===== src/rtl/ps2_host_tx.sv =====
// rtl/ps2_host_tx.sv - Host-to-device PS/2 command transmitter
// Sends one byte over open-drain clock/data pull-low enables and reports ACK, NAK or timeout.
module ps2_host_tx #(
    parameter int INHIBIT_CYCLES = 15000,
    parameter int SETUP_CYCLES   = 100,
    parameter int FILTER_CYCLES  = 8,
    parameter int TIMEOUT_CYCLES = 2000000
) (
    input  logic       clk,
    input  logic       reset,
    input  logic [7:0] tx_data,
    input  logic       tx_valid,
    output logic       tx_ready,
    input  logic       ps2_clk_in,
    input  logic       ps2_data_in,
    output logic       ps2_clk_drive_low,
    output logic       ps2_data_drive_low,
    output logic       rx_inhibit,
    output logic       tx_done,
    output logic       tx_error,
    output logic       err_timeout
);

    localparam int PHASE_MAX = (INHIBIT_CYCLES > SETUP_CYCLES) ? INHIBIT_CYCLES : SETUP_CYCLES;
    localparam int PW = $clog2(PHASE_MAX + 1);
    localparam int FW = $clog2(FILTER_CYCLES + 1);
    localparam int TW = $clog2(TIMEOUT_CYCLES + 1);

    localparam logic [PW-1:0] INH_LAST   = PW'(INHIBIT_CYCLES - 1);
    localparam logic [PW-1:0] SETUP_LAST = PW'(SETUP_CYCLES - 1);
    localparam logic [FW-1:0] FILT_LAST  = FW'(FILTER_CYCLES - 1);
    localparam logic [TW-1:0] TO_LAST    = TW'(TIMEOUT_CYCLES - 1);

    typedef enum logic [2:0] {
        S_IDLE,
        S_INHIBIT,
        S_START,
        S_SEND,
        S_ACK,
        S_WAIT_IDLE
    } state_t;

    state_t        state_q, state_d;
    logic          clk_meta_q, clk_meta_d, clk_sync_q, clk_sync_d;
    logic          data_meta_q, data_meta_d, data_sync_q, data_sync_d;
    logic          filt_q, filt_d;
    logic [FW-1:0] filt_cnt_q, filt_cnt_d;
    logic          fall_q, fall_d;
    logic [PW-1:0] phase_cnt_q, phase_cnt_d;
    logic [3:0]    bit_cnt_q, bit_cnt_d;
    logic [8:0]    shift_q, shift_d;
    logic [TW-1:0] to_cnt_q, to_cnt_d;
    logic [FW-1:0] idle_cnt_q, idle_cnt_d;
    logic          ack_q, ack_d;
    logic          clk_drive_low_q, clk_drive_low_d;
    logic          data_drive_low_q, data_drive_low_d;
    logic          tx_ready_q, tx_ready_d;
    logic          rx_inhibit_q, rx_inhibit_d;
    logic          tx_done_q, tx_done_d;
    logic          tx_error_q, tx_error_d;
    logic          err_timeout_q, err_timeout_d;

    always_comb begin
        clk_meta_d  = ps2_clk_in;
        clk_sync_d  = clk_meta_q;
        data_meta_d = ps2_data_in;
        data_sync_d = data_meta_q;

        // Accept a new clock level only after FILTER_CYCLES consecutive differing samples
        filt_d     = filt_q;
        filt_cnt_d = '0;
        if (clk_sync_q != filt_q) begin
            if (filt_cnt_q == FILT_LAST) begin
                filt_d = clk_sync_q;
            end else begin
                filt_cnt_d = filt_cnt_q + 1'b1;
            end
        end
        fall_d = filt_q & ~filt_d;

        state_d          = state_q;
        phase_cnt_d      = phase_cnt_q;
        bit_cnt_d        = bit_cnt_q;
        shift_d          = shift_q;
        to_cnt_d         = to_cnt_q;
        idle_cnt_d       = idle_cnt_q;
        ack_d            = ack_q;
        clk_drive_low_d  = clk_drive_low_q;
        data_drive_low_d = data_drive_low_q;
        tx_done_d        = 1'b0;
        tx_error_d       = 1'b0;
        err_timeout_d    = 1'b0;

        case (state_q)
            S_IDLE: begin
                if (tx_valid && tx_ready_q) begin
                    shift_d          = {~^tx_data, tx_data};
                    bit_cnt_d        = '0;
                    phase_cnt_d      = '0;
                    clk_drive_low_d  = 1'b1;
                    data_drive_low_d = 1'b0;
                    state_d          = S_INHIBIT;
                end
            end
            S_INHIBIT: begin
                if (phase_cnt_q == INH_LAST) begin
                    phase_cnt_d      = '0;
                    data_drive_low_d = 1'b1;
                    state_d          = S_START;
                end else begin
                    phase_cnt_d = phase_cnt_q + 1'b1;
                end
            end
            S_START: begin
                if (phase_cnt_q == SETUP_LAST) begin
                    phase_cnt_d     = '0;
                    clk_drive_low_d = 1'b0;
                    to_cnt_d        = '0;
                    state_d         = S_SEND;
                end else begin
                    phase_cnt_d = phase_cnt_q + 1'b1;
                end
            end
            S_SEND: begin
                to_cnt_d = to_cnt_q + 1'b1;
                if (fall_q) begin
                    bit_cnt_d = bit_cnt_q + 4'd1;
                    // Tenth fall is the stop bit: release data and await the device ACK
                    if (bit_cnt_q == 4'd9) begin
                        data_drive_low_d = 1'b0;
                        state_d          = S_ACK;
                    end else begin
                        data_drive_low_d = ~shift_q[0];
                        shift_d          = {1'b0, shift_q[8:1]};
                    end
                end
            end
            S_ACK: begin
                to_cnt_d = to_cnt_q + 1'b1;
                if (fall_q) begin
                    ack_d      = ~data_sync_q;
                    idle_cnt_d = '0;
                    state_d    = S_WAIT_IDLE;
                end
            end
            S_WAIT_IDLE: begin
                to_cnt_d = to_cnt_q + 1'b1;
                if (clk_sync_q && data_sync_q) begin
                    if (idle_cnt_q == FILT_LAST) begin
                        idle_cnt_d = '0;
                        tx_done_d  = ack_q;
                        tx_error_d = ~ack_q;
                        state_d    = S_IDLE;
                    end else begin
                        idle_cnt_d = idle_cnt_q + 1'b1;
                    end
                end else begin
                    idle_cnt_d = '0;
                end
            end
            default: begin
                clk_drive_low_d  = 1'b0;
                data_drive_low_d = 1'b0;
                state_d          = S_IDLE;
            end
        endcase

        // Timeout overrides everything, including an ACK fall in the same cycle
        if ((state_q == S_SEND || state_q == S_ACK || state_q == S_WAIT_IDLE) &&
            to_cnt_q == TO_LAST) begin
            clk_drive_low_d  = 1'b0;
            data_drive_low_d = 1'b0;
            tx_done_d        = 1'b0;
            tx_error_d       = 1'b1;
            err_timeout_d    = 1'b1;
            state_d          = S_IDLE;
        end

        tx_ready_d   = (state_d == S_IDLE);
        rx_inhibit_d = (state_d != S_IDLE);
    end

    always_ff @(posedge clk or posedge reset) begin
        if (reset) begin
            state_q          <= S_IDLE;
            clk_meta_q       <= 1'b1;
            clk_sync_q       <= 1'b1;
            data_meta_q      <= 1'b1;
            data_sync_q      <= 1'b1;
            filt_q           <= 1'b1;
            filt_cnt_q       <= '0;
            fall_q           <= 1'b0;
            phase_cnt_q      <= '0;
            bit_cnt_q        <= '0;
            shift_q          <= '0;
            to_cnt_q         <= '0;
            idle_cnt_q       <= '0;
            ack_q            <= 1'b0;
            clk_drive_low_q  <= 1'b0;
            data_drive_low_q <= 1'b0;
            tx_ready_q       <= 1'b1;
            rx_inhibit_q     <= 1'b0;
            tx_done_q        <= 1'b0;
            tx_error_q       <= 1'b0;
            err_timeout_q    <= 1'b0;
        end else begin
            state_q          <= state_d;
            clk_meta_q       <= clk_meta_d;
            clk_sync_q       <= clk_sync_d;
            data_meta_q      <= data_meta_d;
            data_sync_q      <= data_sync_d;
            filt_q           <= filt_d;
            filt_cnt_q       <= filt_cnt_d;
            fall_q           <= fall_d;
            phase_cnt_q      <= phase_cnt_d;
            bit_cnt_q        <= bit_cnt_d;
            shift_q          <= shift_d;
            to_cnt_q         <= to_cnt_d;
            idle_cnt_q       <= idle_cnt_d;
            ack_q            <= ack_d;
            clk_drive_low_q  <= clk_drive_low_d;
            data_drive_low_q <= data_drive_low_d;
            tx_ready_q       <= tx_ready_d;
            rx_inhibit_q     <= rx_inhibit_d;
            tx_done_q        <= tx_done_d;
            tx_error_q       <= tx_error_d;
            err_timeout_q    <= err_timeout_d;
        end
    end

    assign tx_ready           = tx_ready_q;
    assign rx_inhibit         = rx_inhibit_q;
    assign ps2_clk_drive_low  = clk_drive_low_q;
    assign ps2_data_drive_low = data_drive_low_q;
    assign tx_done            = tx_done_q;
    assign tx_error           = tx_error_q;
    assign err_timeout        = err_timeout_q;

endmodule


===== config.mk =====
export PLATFORM = ihp-sg13g2
export DESIGN_NAME = ps2_host_tx
export DESIGN_NICKNAME = d
export VERILOG_FILES = /design/src/rtl/ps2_host_tx.sv
export SDC_FILE = /design/constraint.sdc
export NUM_CORES = 1
export LEC_CHECK = 0
export ABC_AREA = 1
export ABC_CLOCK_PERIOD_IN_PS = 4000
export BUFFER_PORTS_ARGS = -buffer_cell sg13g2_buf_4
export CAP_MARGIN = 0
export CELL_PAD_IN_SITES_DETAIL_PLACEMENT = 0
export CELL_PAD_IN_SITES_GLOBAL_PLACEMENT = 1
export CORE_ASPECT_RATIO = 1.5
export CORE_MARGIN = 20
export CORE_UTILIZATION = 40
export CTS_CLUSTER_SIZE = 5
export DETAILED_ROUTE_END_ITERATION = 10
export HOLD_SLACK_MARGIN = 0.08
export PLACE_DENSITY = 0.81
export SLEW_MARGIN = 10
export SYNTH_ARGS = -nofsm -noshare
export SYNTH_HDL_FRONTEND = slang
export SYNTH_SLANG_ARGS = --single-unit

===== constraint.sdc =====
create_clock -name clk -period 4 [get_ports clk]
set_clock_uncertainty 0.2 [all_clocks]
set_input_delay 0.2 -clock clk [delete_from_list [all_inputs] [get_ports clk]]
set_output_delay 0.2 -clock clk [all_outputs]
set_load 0.005 [all_outputs]

==> results of run 1 <==
-- cell families (layout without fill, tap and decap cells) --
| group | Yosys count | in the layout |
|---|---|---|
| simple gates | 222 | 222 |
| compound gates | 70 | 70 |
| buf+inv | 77 | 150 |
| xor+xnor | 12 | 12 |
| flops | 73 | 73 |
-- state kept, by name (all words and copies together), names as in the netlist --
name and flops:
tx_ready 1, clk_meta_q 1, ps2_clk_drive_low 1, ack_q 1, clk_sync_q 1, idle_cnt_q 4, tx_error 1, data_sync_q 1
filt_cnt_q 4, err_timeout 1, filt_q 1, tx_done 1, ps2_data_drive_low 1, bit_cnt_q 4, to_cnt_q 21, data_meta_q 1
fall_q 1, phase_cnt_q 14, shift_q 9, state_q 3, rx_inhibit 1
-- layout make-up --
class	instances	area, sq um	share of cell area [%]
Clock buffer	17	749.3	9.208
Clock inverter	7	38.10	0.4682
Inverter	73	404.6	4.972
Multi-Input combinational cell	304	2693	33.09
Sequential cell	73	3576	43.95
Timing Repair Buffer	53	676.8	8.317
-- worst paths after layout --
check	from	end	cells after the start
worst max register to register	to_cnt_q[4]	to_cnt_q[17]	8
worst max-delay path	to_cnt_q[4]	to_cnt_q[17]	8
worst min-delay path	to_cnt_q[5]	to_cnt_q[5]	2
max in group asynchronous	reset	phase_cnt_q[10]	7
min in group asynchronous	reset	state_q[0]	3
worst min register to register	to_cnt_q[5]	to_cnt_q[5]	2
-- stage by stage --
| step | instance area (sq um) | power [mW] | setup WS (ns) | util (%) | hold slack, ns |
|---|---|---|---|---|---|
| CTS | 8138 | 2.277 | 2.142 | 49.72 | 0.08020 |
| floorplan | 6711 | 1.334 | 2.121 | - | -0.01642 |
| finish | 8138 | 2.260 | 2.162 | 49.72 | 0.08129 |
| detailed placement | 7073 | 1.405 | 2.136 | 43.22 | -0.01551 |
| global placement | 7073 | 1.400 | 2.161 | 43.22 | -0.01570 |
| global route | 8138 | 2.343 | 1.969 | 49.72 | 0.1036 |
-- routing by layer --
metal   share of wire [%]  GRT usage (%)  up-vias  wire, um
Metal5              0.054              0        -         6
Metal4                2.2         0.2410        2       246
Metal3                 38          7.753       40      4238
Metal2                 60          15.54     1409      6603
Metal1                  -              -     1671         -
-- worst max-delay path, delay by kind of cell, from the launching register on --
family	cells	cell delay, ns
flops	1	0.20
compound gates	1	0.10
simple gates	7	1.22
-- cell usage in the layout, fill, tap and decap left out, types with 2 or more instances in the layout --
cell type and n:
xnor2_1 8, inv_1 78, buf_4 19, dlygate4sd3_1 17, buf_16 16, nand4_1 6, nor3_1 29, nor2_1 53
nand2b_1 9, a21oi_1 28, nand3_1 18, nand2_2 2, nor2b_2 3, nand2_1 72, nor3_2 3, nor2b_1 6
nor4_1 9, and2_1 5, nand3b_1 3, o21ai_1 38, a22oi_1 2, dfrbpq_1 73, xor2_1 4, nor2_2 4
buf_1 17
-- repair_timing --
item,in CTS,in global routing
endpoints found under the setup margin,0,0
setup buffers,0,0
hold buffers,17,0
endpoints found under the hold margin,20,0
-- report_power, final --
group          switching (mW)  internal (mW)
sequential             0.0465           1.15
combinational           0.114          0.104
clock                   0.248          0.603
total                   0.408           1.85
==> results.toml, run 1 <==
[floorplanning]
io_pins = 20
n_tap_cell = 0
fp.dieH_um = 198.6
core_sq_mm = 0.01637
num_rows = 41
die_area_sq_mm = 0.02895
die_width_um = 145.8
initial_utilization_pct = 41.01

[clock_tree]
clock_path_buffers = 2
clock_latency_ns = 0.30
cts.htree.levels = 4
clk_pin_slew_worst_paths_ns = 0.03
cts-root-buf = "buf_8"
clock_sinks = 73
cts_tree = "done"
cts_made_buffers = 17
ctsResizeCount = 0

[synthesis]
syn_area_per_cell_sq_um = 14.78
synth_cell_types = 28
synth_nets = 467
synth_comb_area_leader = "simple AND/OR/NAND/NOR gates"
synthCells = 454
ys.flop_type = "dfrbpq_1"
ys_ff_latch = 73
synthTopCellsByArea = "dfrbpq_1 53%, nand2_1 7.8%, inv_1 5.8%, nor2_1 5.7%, o21ai_1 5.1%"
netlist_area_sq_mm = 0.006711
synth_compound_area_share_pct = 9.677
synth_top_area_cell = "dfrbpq_1"
synth_top_cell_area_share_pct = 53.29
synth_seq_area_share_pct = 53.29
yosysMostFrequentCell = "dfrbpq_1"
synth_xor_area_share_pct = 2.595
synthSimpleGateAreaFrac_pct = 27.85
yosys-top-cells-count = "73 x dfrbpq_1, 72 x nand2_1, 71 x inv_1, 53 x nor2_1, 38 x o21ai_1"
muxShareOfSynthArea_pct = 0
synth.yosys.warnings = 1

[sta]
setup_tns_ns = 0
slew_violations = 0
setup-violations-final = 0
drv_fanout = 1
worst_slew_pin_slew_ns = 0.4644
period_share_pct = 45.95
max_slew_margin_pct = 81.48
rsz0062_at_grt = "no"
hold_viol_final = 0
fin_crit_ns = 1.838
fmax_mhz = 544.1

[placement]
dp_hpwl_um = 8548
gp_congestion = 0.5020
port_buffers = 19
dp_cells = 486

[drt]
drtAntennaViolNets = 0
drt_iter0_drc = 139
dr_total_vias = 3122
drc = 0
post_drt_wl_per_cell_um = 21.05
via_per_inst = 5.924
dr.pass1.iters = 4
wl_um = 11090

[worst_setup_path]
path_class = "reg2reg"
end_kind = "flop"
cp_max_fo = 7
cp.arrival_ns = 1.80
path_cells = "nand2_1 -> nor2_2 -> nand2_1 -> nor2_2 -> nand4_1 -> nor3_1 -> nand2_1 -> a22oi_1"
cpPeakStageDelay_ns = 0.35
reg2reg_slack_ns = 2.16
critPathRequiredTime_ns = 3.96
crit_top_cell = "nand2_1"
cp_slowest_cell = "nand4_1"
start_kind = "flop"

[global_route]
grt_max_degree = 17
track_usage_pct = 5.619
grt_pass1_wl_um = 18580
antenna_found_initial = 0
grt_overflow_total = 0
grt_pass1_vias = 3139

[power]
p_per_area_mw_per_mm2 = 277.7
leakage_nw = 565.1
peakVddDrop_v = 0.01079

[layout]
fillers = 952
area_growth_pct = 21.25
nNetsFinal = 535
fin_cells = 527
n_antenna_cell = 0
drive_gt1_share_pct = 9.677

[job]
maxCapViolCount = 0

[run_status]
violations = "fanout limit"
status = "finished, violations left"

[worst_hold_path]
hold_path_class = "reg2reg"
No activity file was read; power rests on OpenSTA's default activity.
==> run 2, diff against run 1 <==
--- a/config.mk
+++ b/config.mk
@@ -5,8 +5,8 @@
 export SDC_FILE = /design/constraint.sdc
 export NUM_CORES = 1
 export LEC_CHECK = 0
-export ABC_AREA = 1
-export ABC_CLOCK_PERIOD_IN_PS = 4000
+export ABC_AREA = 0
+export ABC_CLOCK_PERIOD_IN_PS = 1750
 export BUFFER_PORTS_ARGS = -buffer_cell sg13g2_buf_4
 export CAP_MARGIN = 0
 export CELL_PAD_IN_SITES_DETAIL_PLACEMENT = 0
@@ -17,7 +17,7 @@
 export CTS_CLUSTER_SIZE = 5
 export DETAILED_ROUTE_END_ITERATION = 10
 export HOLD_SLACK_MARGIN = 0.08
-export PLACE_DENSITY = 0.81
+export PLACE_DENSITY = 0.79
 export SLEW_MARGIN = 10
 export SYNTH_ARGS = -nofsm -noshare
 export SYNTH_HDL_FRONTEND = slang
==> constraint.sdc (replaced) <==
create_clock -name clk -period 1.75 [get_ports clk]
set_clock_uncertainty 0.2 [all_clocks]
set_input_delay 0.0875 -clock clk [delete_from_list [all_inputs] [get_ports clk]]
set_output_delay 0.0875 -clock clk [all_outputs]
set_load 0.005 [all_outputs]
==> results.toml, run 2 <==
[clock_tree]
clk_pin_slew_worst_paths_ns = 0.03
cts-root-buf = "buf_8"
clock_sinks = 73
cts.htree.levels = 4
cts_tree = "done"
cts_made_buffers = 17
clock_latency_ns = 0.30
clock_path_buffers = 2

[global_route]
grt_pass1_wl_um = 20230
grt_max_degree = 17
grt_overflow_total = 0
grt_pass1_vias = 3215
antenna_found_initial = 0
track_usage_pct = 5.821

[floorplanning]
num_rows = 43
n_tap_cell = 0
fp.dieH_um = 205.3
initial_utilization_pct = 40.77
io_pins = 20
core_sq_mm = 0.01787
die_width_um = 150.2
die_area_sq_mm = 0.03083

[synthesis]
synth_nets = 437
synth.yosys.warnings = 1
synth_seq_area_share_pct = 49.09
netlist_area_sq_mm = 0.007285
synth_top_area_cell = "dfrbpq_1"
yosysMostFrequentCell = "dfrbpq_1"
synth_top_cell_area_share_pct = 49.09
ys_ff_latch = 73
ys.flop_type = "dfrbpq_1"
synthTopCellsByArea = "dfrbpq_1 49%, mux2_1 4.7%, xnor2_1 4.2%, nor2_1 3.9%, a21oi_1 3.1%"
syn_area_per_cell_sq_um = 17.18
synth_cell_types = 34
synthCells = 424
yosys-top-cells-count = "73 x dfrbpq_1, 39 x nor2_1, 30 x nand2_1, 26 x inv_1, 25 x a21oi_1"

[drt]
drtAntennaViolNets = 0
dr_total_vias = 3178
drc = 0
drt_iter0_drc = 180
via_per_inst = 6.407
wl_um = 12470
dr.pass1.iters = 4
post_drt_wl_per_cell_um = 25.14

[worst_setup_path]
critical-path-top-delay-family = "simple AND/OR/NAND/NOR gates"
path_cells = "and4_1 -> nand4_1 -> a221oi_1 -> buf_1 -> nand3_1 -> a21oi_1"
cp_max_fo = 8
cp_slowest_cell = "and4_1"
path_class = "reg2reg"
critPathRequiredTime_ns = 1.72
cp.arrival_ns = 1.59
crit_buf_inv = 1
end_kind = "flop"
start_kind = "flop"
cpPeakStageDelay_ns = 0.25
rr_startpoint = "to_cnt_q[2]"
worstSetupStartpoint = "to_cnt_q[2]"

[placement]
dp_hpwl_um = 9258
port_buffers = 19
gp_congestion = 0.5000

[sta]
fmax_mhz = 616.5
worst_slew_pin_slew_ns = 0.3877
setup-violations-final = 0
hold_viol_final = 0
setup_tns_ns = 0
slew_violations = 0
rsz0062_at_grt = "no"
fin_crit_ns = 1.622
period_share_pct = 92.69
max_slew_margin_pct = 84.54
drv_fanout = 1

[layout]
layout.cells.most_common_list = "73 x dfrbpq_1, 39 x nor2_1, 34 x buf_1"
n_antenna_cell = 0
multi_input_area_sq_mm = 0.003251
register_area_sq_mm = 0.003576
area_growth_pct = 17.76
drive_gt1_share_pct = 9.879
final_common_cell = "dfrbpq_1"
top_register = "to_cnt_q"
fillers = 1015
nNetsFinal = 504
top_regs = "to_cnt_q x21, phase_cnt_q x14, shift_q x9"
largest_reg_flops = 21

[power]
p_clk_share_pct = 44.3
power_mw = 4.390
seq_power_share_pct = 52.6
peakVddDrop_v = 0.009439
swShare_pct = 14.83
p_int_mw = 3.738
leakage_nw = 638.1
p_per_area_mw_per_mm2 = 511.7
power_switching_uw = 651.0
pwr-share-comb_pct = 3.1

[worst_hold_path]
hold_start = "filt_cnt_q[3]"
hold_path_class = "reg2reg"

[job]
maxCapViolCount = 0

[run_status]
status = "finished, violations left"
violations = "fanout limit"
[run 2: cell count changes in the layout (fill, tap and decap cells not counted), moves of 8 or more]
cell / previous run / this run
inv_1: 78 / 32
nand2_1: 72 / 30
nor3_1: 29 / 7
mux2_1: 0 / 19
o21ai_1: 38 / 19
buf_1: 17 / 34
a21o_1: 0 / 15
nor2_1: 53 / 39
xnor2_1: 8 / 21
and3_1: 0 / 9
and4_1: 0 / 9
nand4_1: 6 / 14
[run 2: kinds of logic (layout without fill, tap and decap cells)]
logic type | count (synthesis) | after routing | synth area share [%]
simple gates | 178 | 178 | 23.34
flops | 73 | 73 | 49.09
compound gates | 72 | 72 | 10.38
buf+inv | 51 | 123 | 6.277
xor+xnor | 31 | 31 | 6.177
mux | 19 | 19 | 4.732
[run 2: repair_timing]
action	CTS	global route
hold buffers	15	1
setup buffers	0	1
gates resized for setup	0	0
endpoints found under the hold margin	34	1
setup endpoints to repair	0	1
[run 2: worst paths after layout]
check,to,cells past startpoint,slack (ns)
max in group asynchronous,to_cnt_q[1],5,0.60
setup / recovery,to_cnt_q[9],6,0.13
setup reg to reg,to_cnt_q[9],6,0.13
min in group asynchronous,shift_q[1],3,0.26
hold reg to reg,fall_q,1,0.08
hold / removal,fall_q,1,0.08
[run 2: power groups by stage]
stage	Clock (mW)	Combinational, mW	Sequential [mW]
floorplan	0	0.0724	2.32
global placement	0	0.109	2.32
detailed placement	0	0.114	2.33
CTS	1.98	0.135	2.31
global route	2.03	0.148	2.31
finish	1.95	0.136	2.31
[run 2: routing by layer]
metal | global-route usage [%] | vias to the layer above | wire [um] | part of all wire [%]
Metal5 | 0 | - | 0 | 0
Metal4 | 0 | 0 | 375 | 3.0
Metal3 | 7.571 | 70 | 4446 | 36
Metal2 | 16.69 | 1436 | 7649 | 61
Metal1 | - | 1672 | - | -
[run 2: per-stage QoR]
stage	cell area, sq um	cells	setup slack [ns]	utilization (%)	hold slack [ns]
2_1_floorplan	7287	424	0.3799	-	-0.06166
3_3_place_gp	7523	455	0.1994	42.10	-0.01581
3_5_place_dp	7523	455	0.1692	42.10	-0.01146
4_1_cts	8555	494	0.1467	47.88	0.08155
5_1_grt	8578	496	0.02394	48.01	0.09766
6_report	8578	496	0.1280	48.01	0.08380
[run 2: area by class of cell]
class,count,share of cell area (%)
Timing Repair Buffer,73,9.560
Multi-Input combinational cell,300,37.90
Sequential cell,73,41.69
Clock buffer,17,8.735
Inverter,26,1.671
Clock inverter,7,0.4442
==> run 3, diff against run 2 <==
--- a/config.mk
+++ b/config.mk
@@ -10,14 +10,14 @@
 export BUFFER_PORTS_ARGS = -buffer_cell sg13g2_buf_4
 export CAP_MARGIN = 0
 export CELL_PAD_IN_SITES_DETAIL_PLACEMENT = 0
-export CELL_PAD_IN_SITES_GLOBAL_PLACEMENT = 1
+export CELL_PAD_IN_SITES_GLOBAL_PLACEMENT = 2
 export CORE_ASPECT_RATIO = 1.5
 export CORE_MARGIN = 20
 export CORE_UTILIZATION = 40
-export CTS_CLUSTER_SIZE = 5
+export CTS_CLUSTER_SIZE = 8
 export DETAILED_ROUTE_END_ITERATION = 10
 export HOLD_SLACK_MARGIN = 0.08
-export PLACE_DENSITY = 0.79
+export PLACE_DENSITY = 0.89
 export SLEW_MARGIN = 10
 export SYNTH_ARGS = -nofsm -noshare
 export SYNTH_HDL_FRONTEND = slang
==> results.toml, run 3 (synthesis gave the netlist of run 2 again) <==
[run_status]
status = "finished, violations left"
violations = "fanout limit"

[power]
peakVddDrop_v = 0.004903
leakage_nw = 638.8
p_per_area_mw_per_mm2 = 510.9

[placement]
dp_hpwl_um = 9062
gp_congestion = 0.4917
port_buffers = 19

[drt]
wl_metal3_um = 4387
via_per_inst = 6.280
wl_um = 11880
drt_iter0_drc = 134
drc = 0
drtAntennaViolNets = 0
post_drt_wl_per_cell_um = 23.95
metal4WireLength_um = 274
dr.pass1.iters = 4
dr_total_vias = 3115
drt-metal2-wl_um = 7206

[global_route]
grt_pass1_vias = 3091
grt_overflow_total = 0
grt_pass1_wl_um = 19600
grtUsagemetal2_pct = 15.96
antenna_found_initial = 0
track_usage_pct = 5.703
grt_max_degree = 17
grt_use_metal3_pct = 7.723
grt-busiest-layer = "Metal2"
use_metal4_pct = 0

[floorplanning]
num_rows = 43
io_pins = 20
n_tap_cell = 0
die_width_um = 150.2
fp.dieH_um = 205.3
core_sq_mm = 0.01787
initial_utilization_pct = 40.77
die_area_sq_mm = 0.03083

[sta]
setup-violations-final = 0
rsz0062_at_grt = "no"
whs_ns = 0.07824
period_share_pct = 93.19
worst_slew_pin_slew_ns = 0.3600
fmax_mhz = 613.2
fin_crit_ns = 1.631
drv_fanout = 1
hold_viol_final = 0
slew_violations = 0
setup_tns_ns = 0
max_slew_margin_pct = 85.64

[clock_tree]
cts.htree.levels = 4
clock_sinks = 73
clock_path_buffers = 2
cts_made_buffers = 17
cts_tree = "done"
clk_pin_slew_worst_paths_ns = 0.03
postCtsSetupBuffers = 0
cts-root-buf = "buf_8"
clock_latency_ns = 0.30

[layout]
drive_gt1_share_pct = 10.08
n_antenna_cell = 0
nNetsFinal = 504
top_regs = "to_cnt_q x21, phase_cnt_q x14, shift_q x9"
final_common_cell = "dfrbpq_1"
largest_reg_flops = 21
area_growth_pct = 17.86
top_register = "to_cnt_q"
layout.cells.most_common_list = "73 x dfrbpq_1, 39 x nor2_1, 33 x buf_1"

[worst_setup_path]
cp.arrival_ns = 1.61
path_class = "reg2reg"
critPathRequiredTime_ns = 1.73
end_kind = "flop"
start_kind = "flop"
cp_max_fo = 7

[worst_hold_path]
hold_path_class = "reg2reg"

[job]
maxCapViolCount = 0
[run 3: cell count changes in the layout (fill, tap and decap cells not counted)]
cell / delta
buf_1: -1
buf_4: +1
[run 3: final cells by class]
type,instances,area [sq um]
Inverter,26,143.3
Clock buffer,17,749.3
Fill cell,1012,9281
Multi-Input combinational cell,300,3251
Sequential cell,73,3576
Timing Repair Buffer,73,827.4
Clock inverter,7,38.10
[run 3: timing repair]
item,in CTS,in global routing
hold endpoints to repair,42,0
hold buffers,16,0
resized for setup,0,1
endpoints found under the setup margin,0,2
[run 3: critical path, stage by stage (launching register included)]
cell and delay, ns:
dfrbpq_1 0.20, and4_1 0.26, nand4_1 0.20, a221oi_1 0.27, buf_2 0.21, nand3_1 0.10
a21oi_1 0.08
[run 3: worst paths after layout]
kind	cells past startpoint	to	slack (ns)	startpoint
min reg2reg	1	fall_q	0.08	filt_cnt_q[3]
min	1	fall_q	0.08	filt_cnt_q[3]
max reg2reg	6	to_cnt_q[8]	0.12	to_cnt_q[2]
max in group asynchronous	6	to_cnt_q[11]	0.63	reset
min in group asynchronous	4	bit_cnt_q[0]	0.33	reset
max	6	to_cnt_q[8]	0.12	to_cnt_q[2]
[run 3: metrics by stage]
stage | cell area [sq um] | setup WS [ns] | utilization [%] | instances | power, mW
floorplan | 7287 | 0.3799 | - | 424 | 2.393
global placement | 7535 | 0.09731 | 42.18 | 456 | 2.434
detailed placement | 7535 | 0.1138 | 42.18 | 456 | 2.439
CTS | 8584 | 0.1141 | 48.05 | 496 | 4.425
global route | 8586 | 0.004074 | 48.06 | 496 | 4.516
finish | 8586 | 0.1191 | 48.06 | 496 | 4.386
[run 3: where the power goes]
group | internal [mW] | total, mW | switching, mW
combinational | 0.0760 | 0.132 | 0.0559
clock | 1.38 | 1.95 | 0.568
sequential | 2.28 | 2.31 | 0.0243
total | 3.74 | 4.39 | 0.648
[run 3: routing by layer]
layer   share of wire (%)  vias to the layer above
Metal1                  -                     1669
Metal3                 37                       55
Metal5              0.093                        -
Metal2                 61                     1389
Metal4                2.3                        2
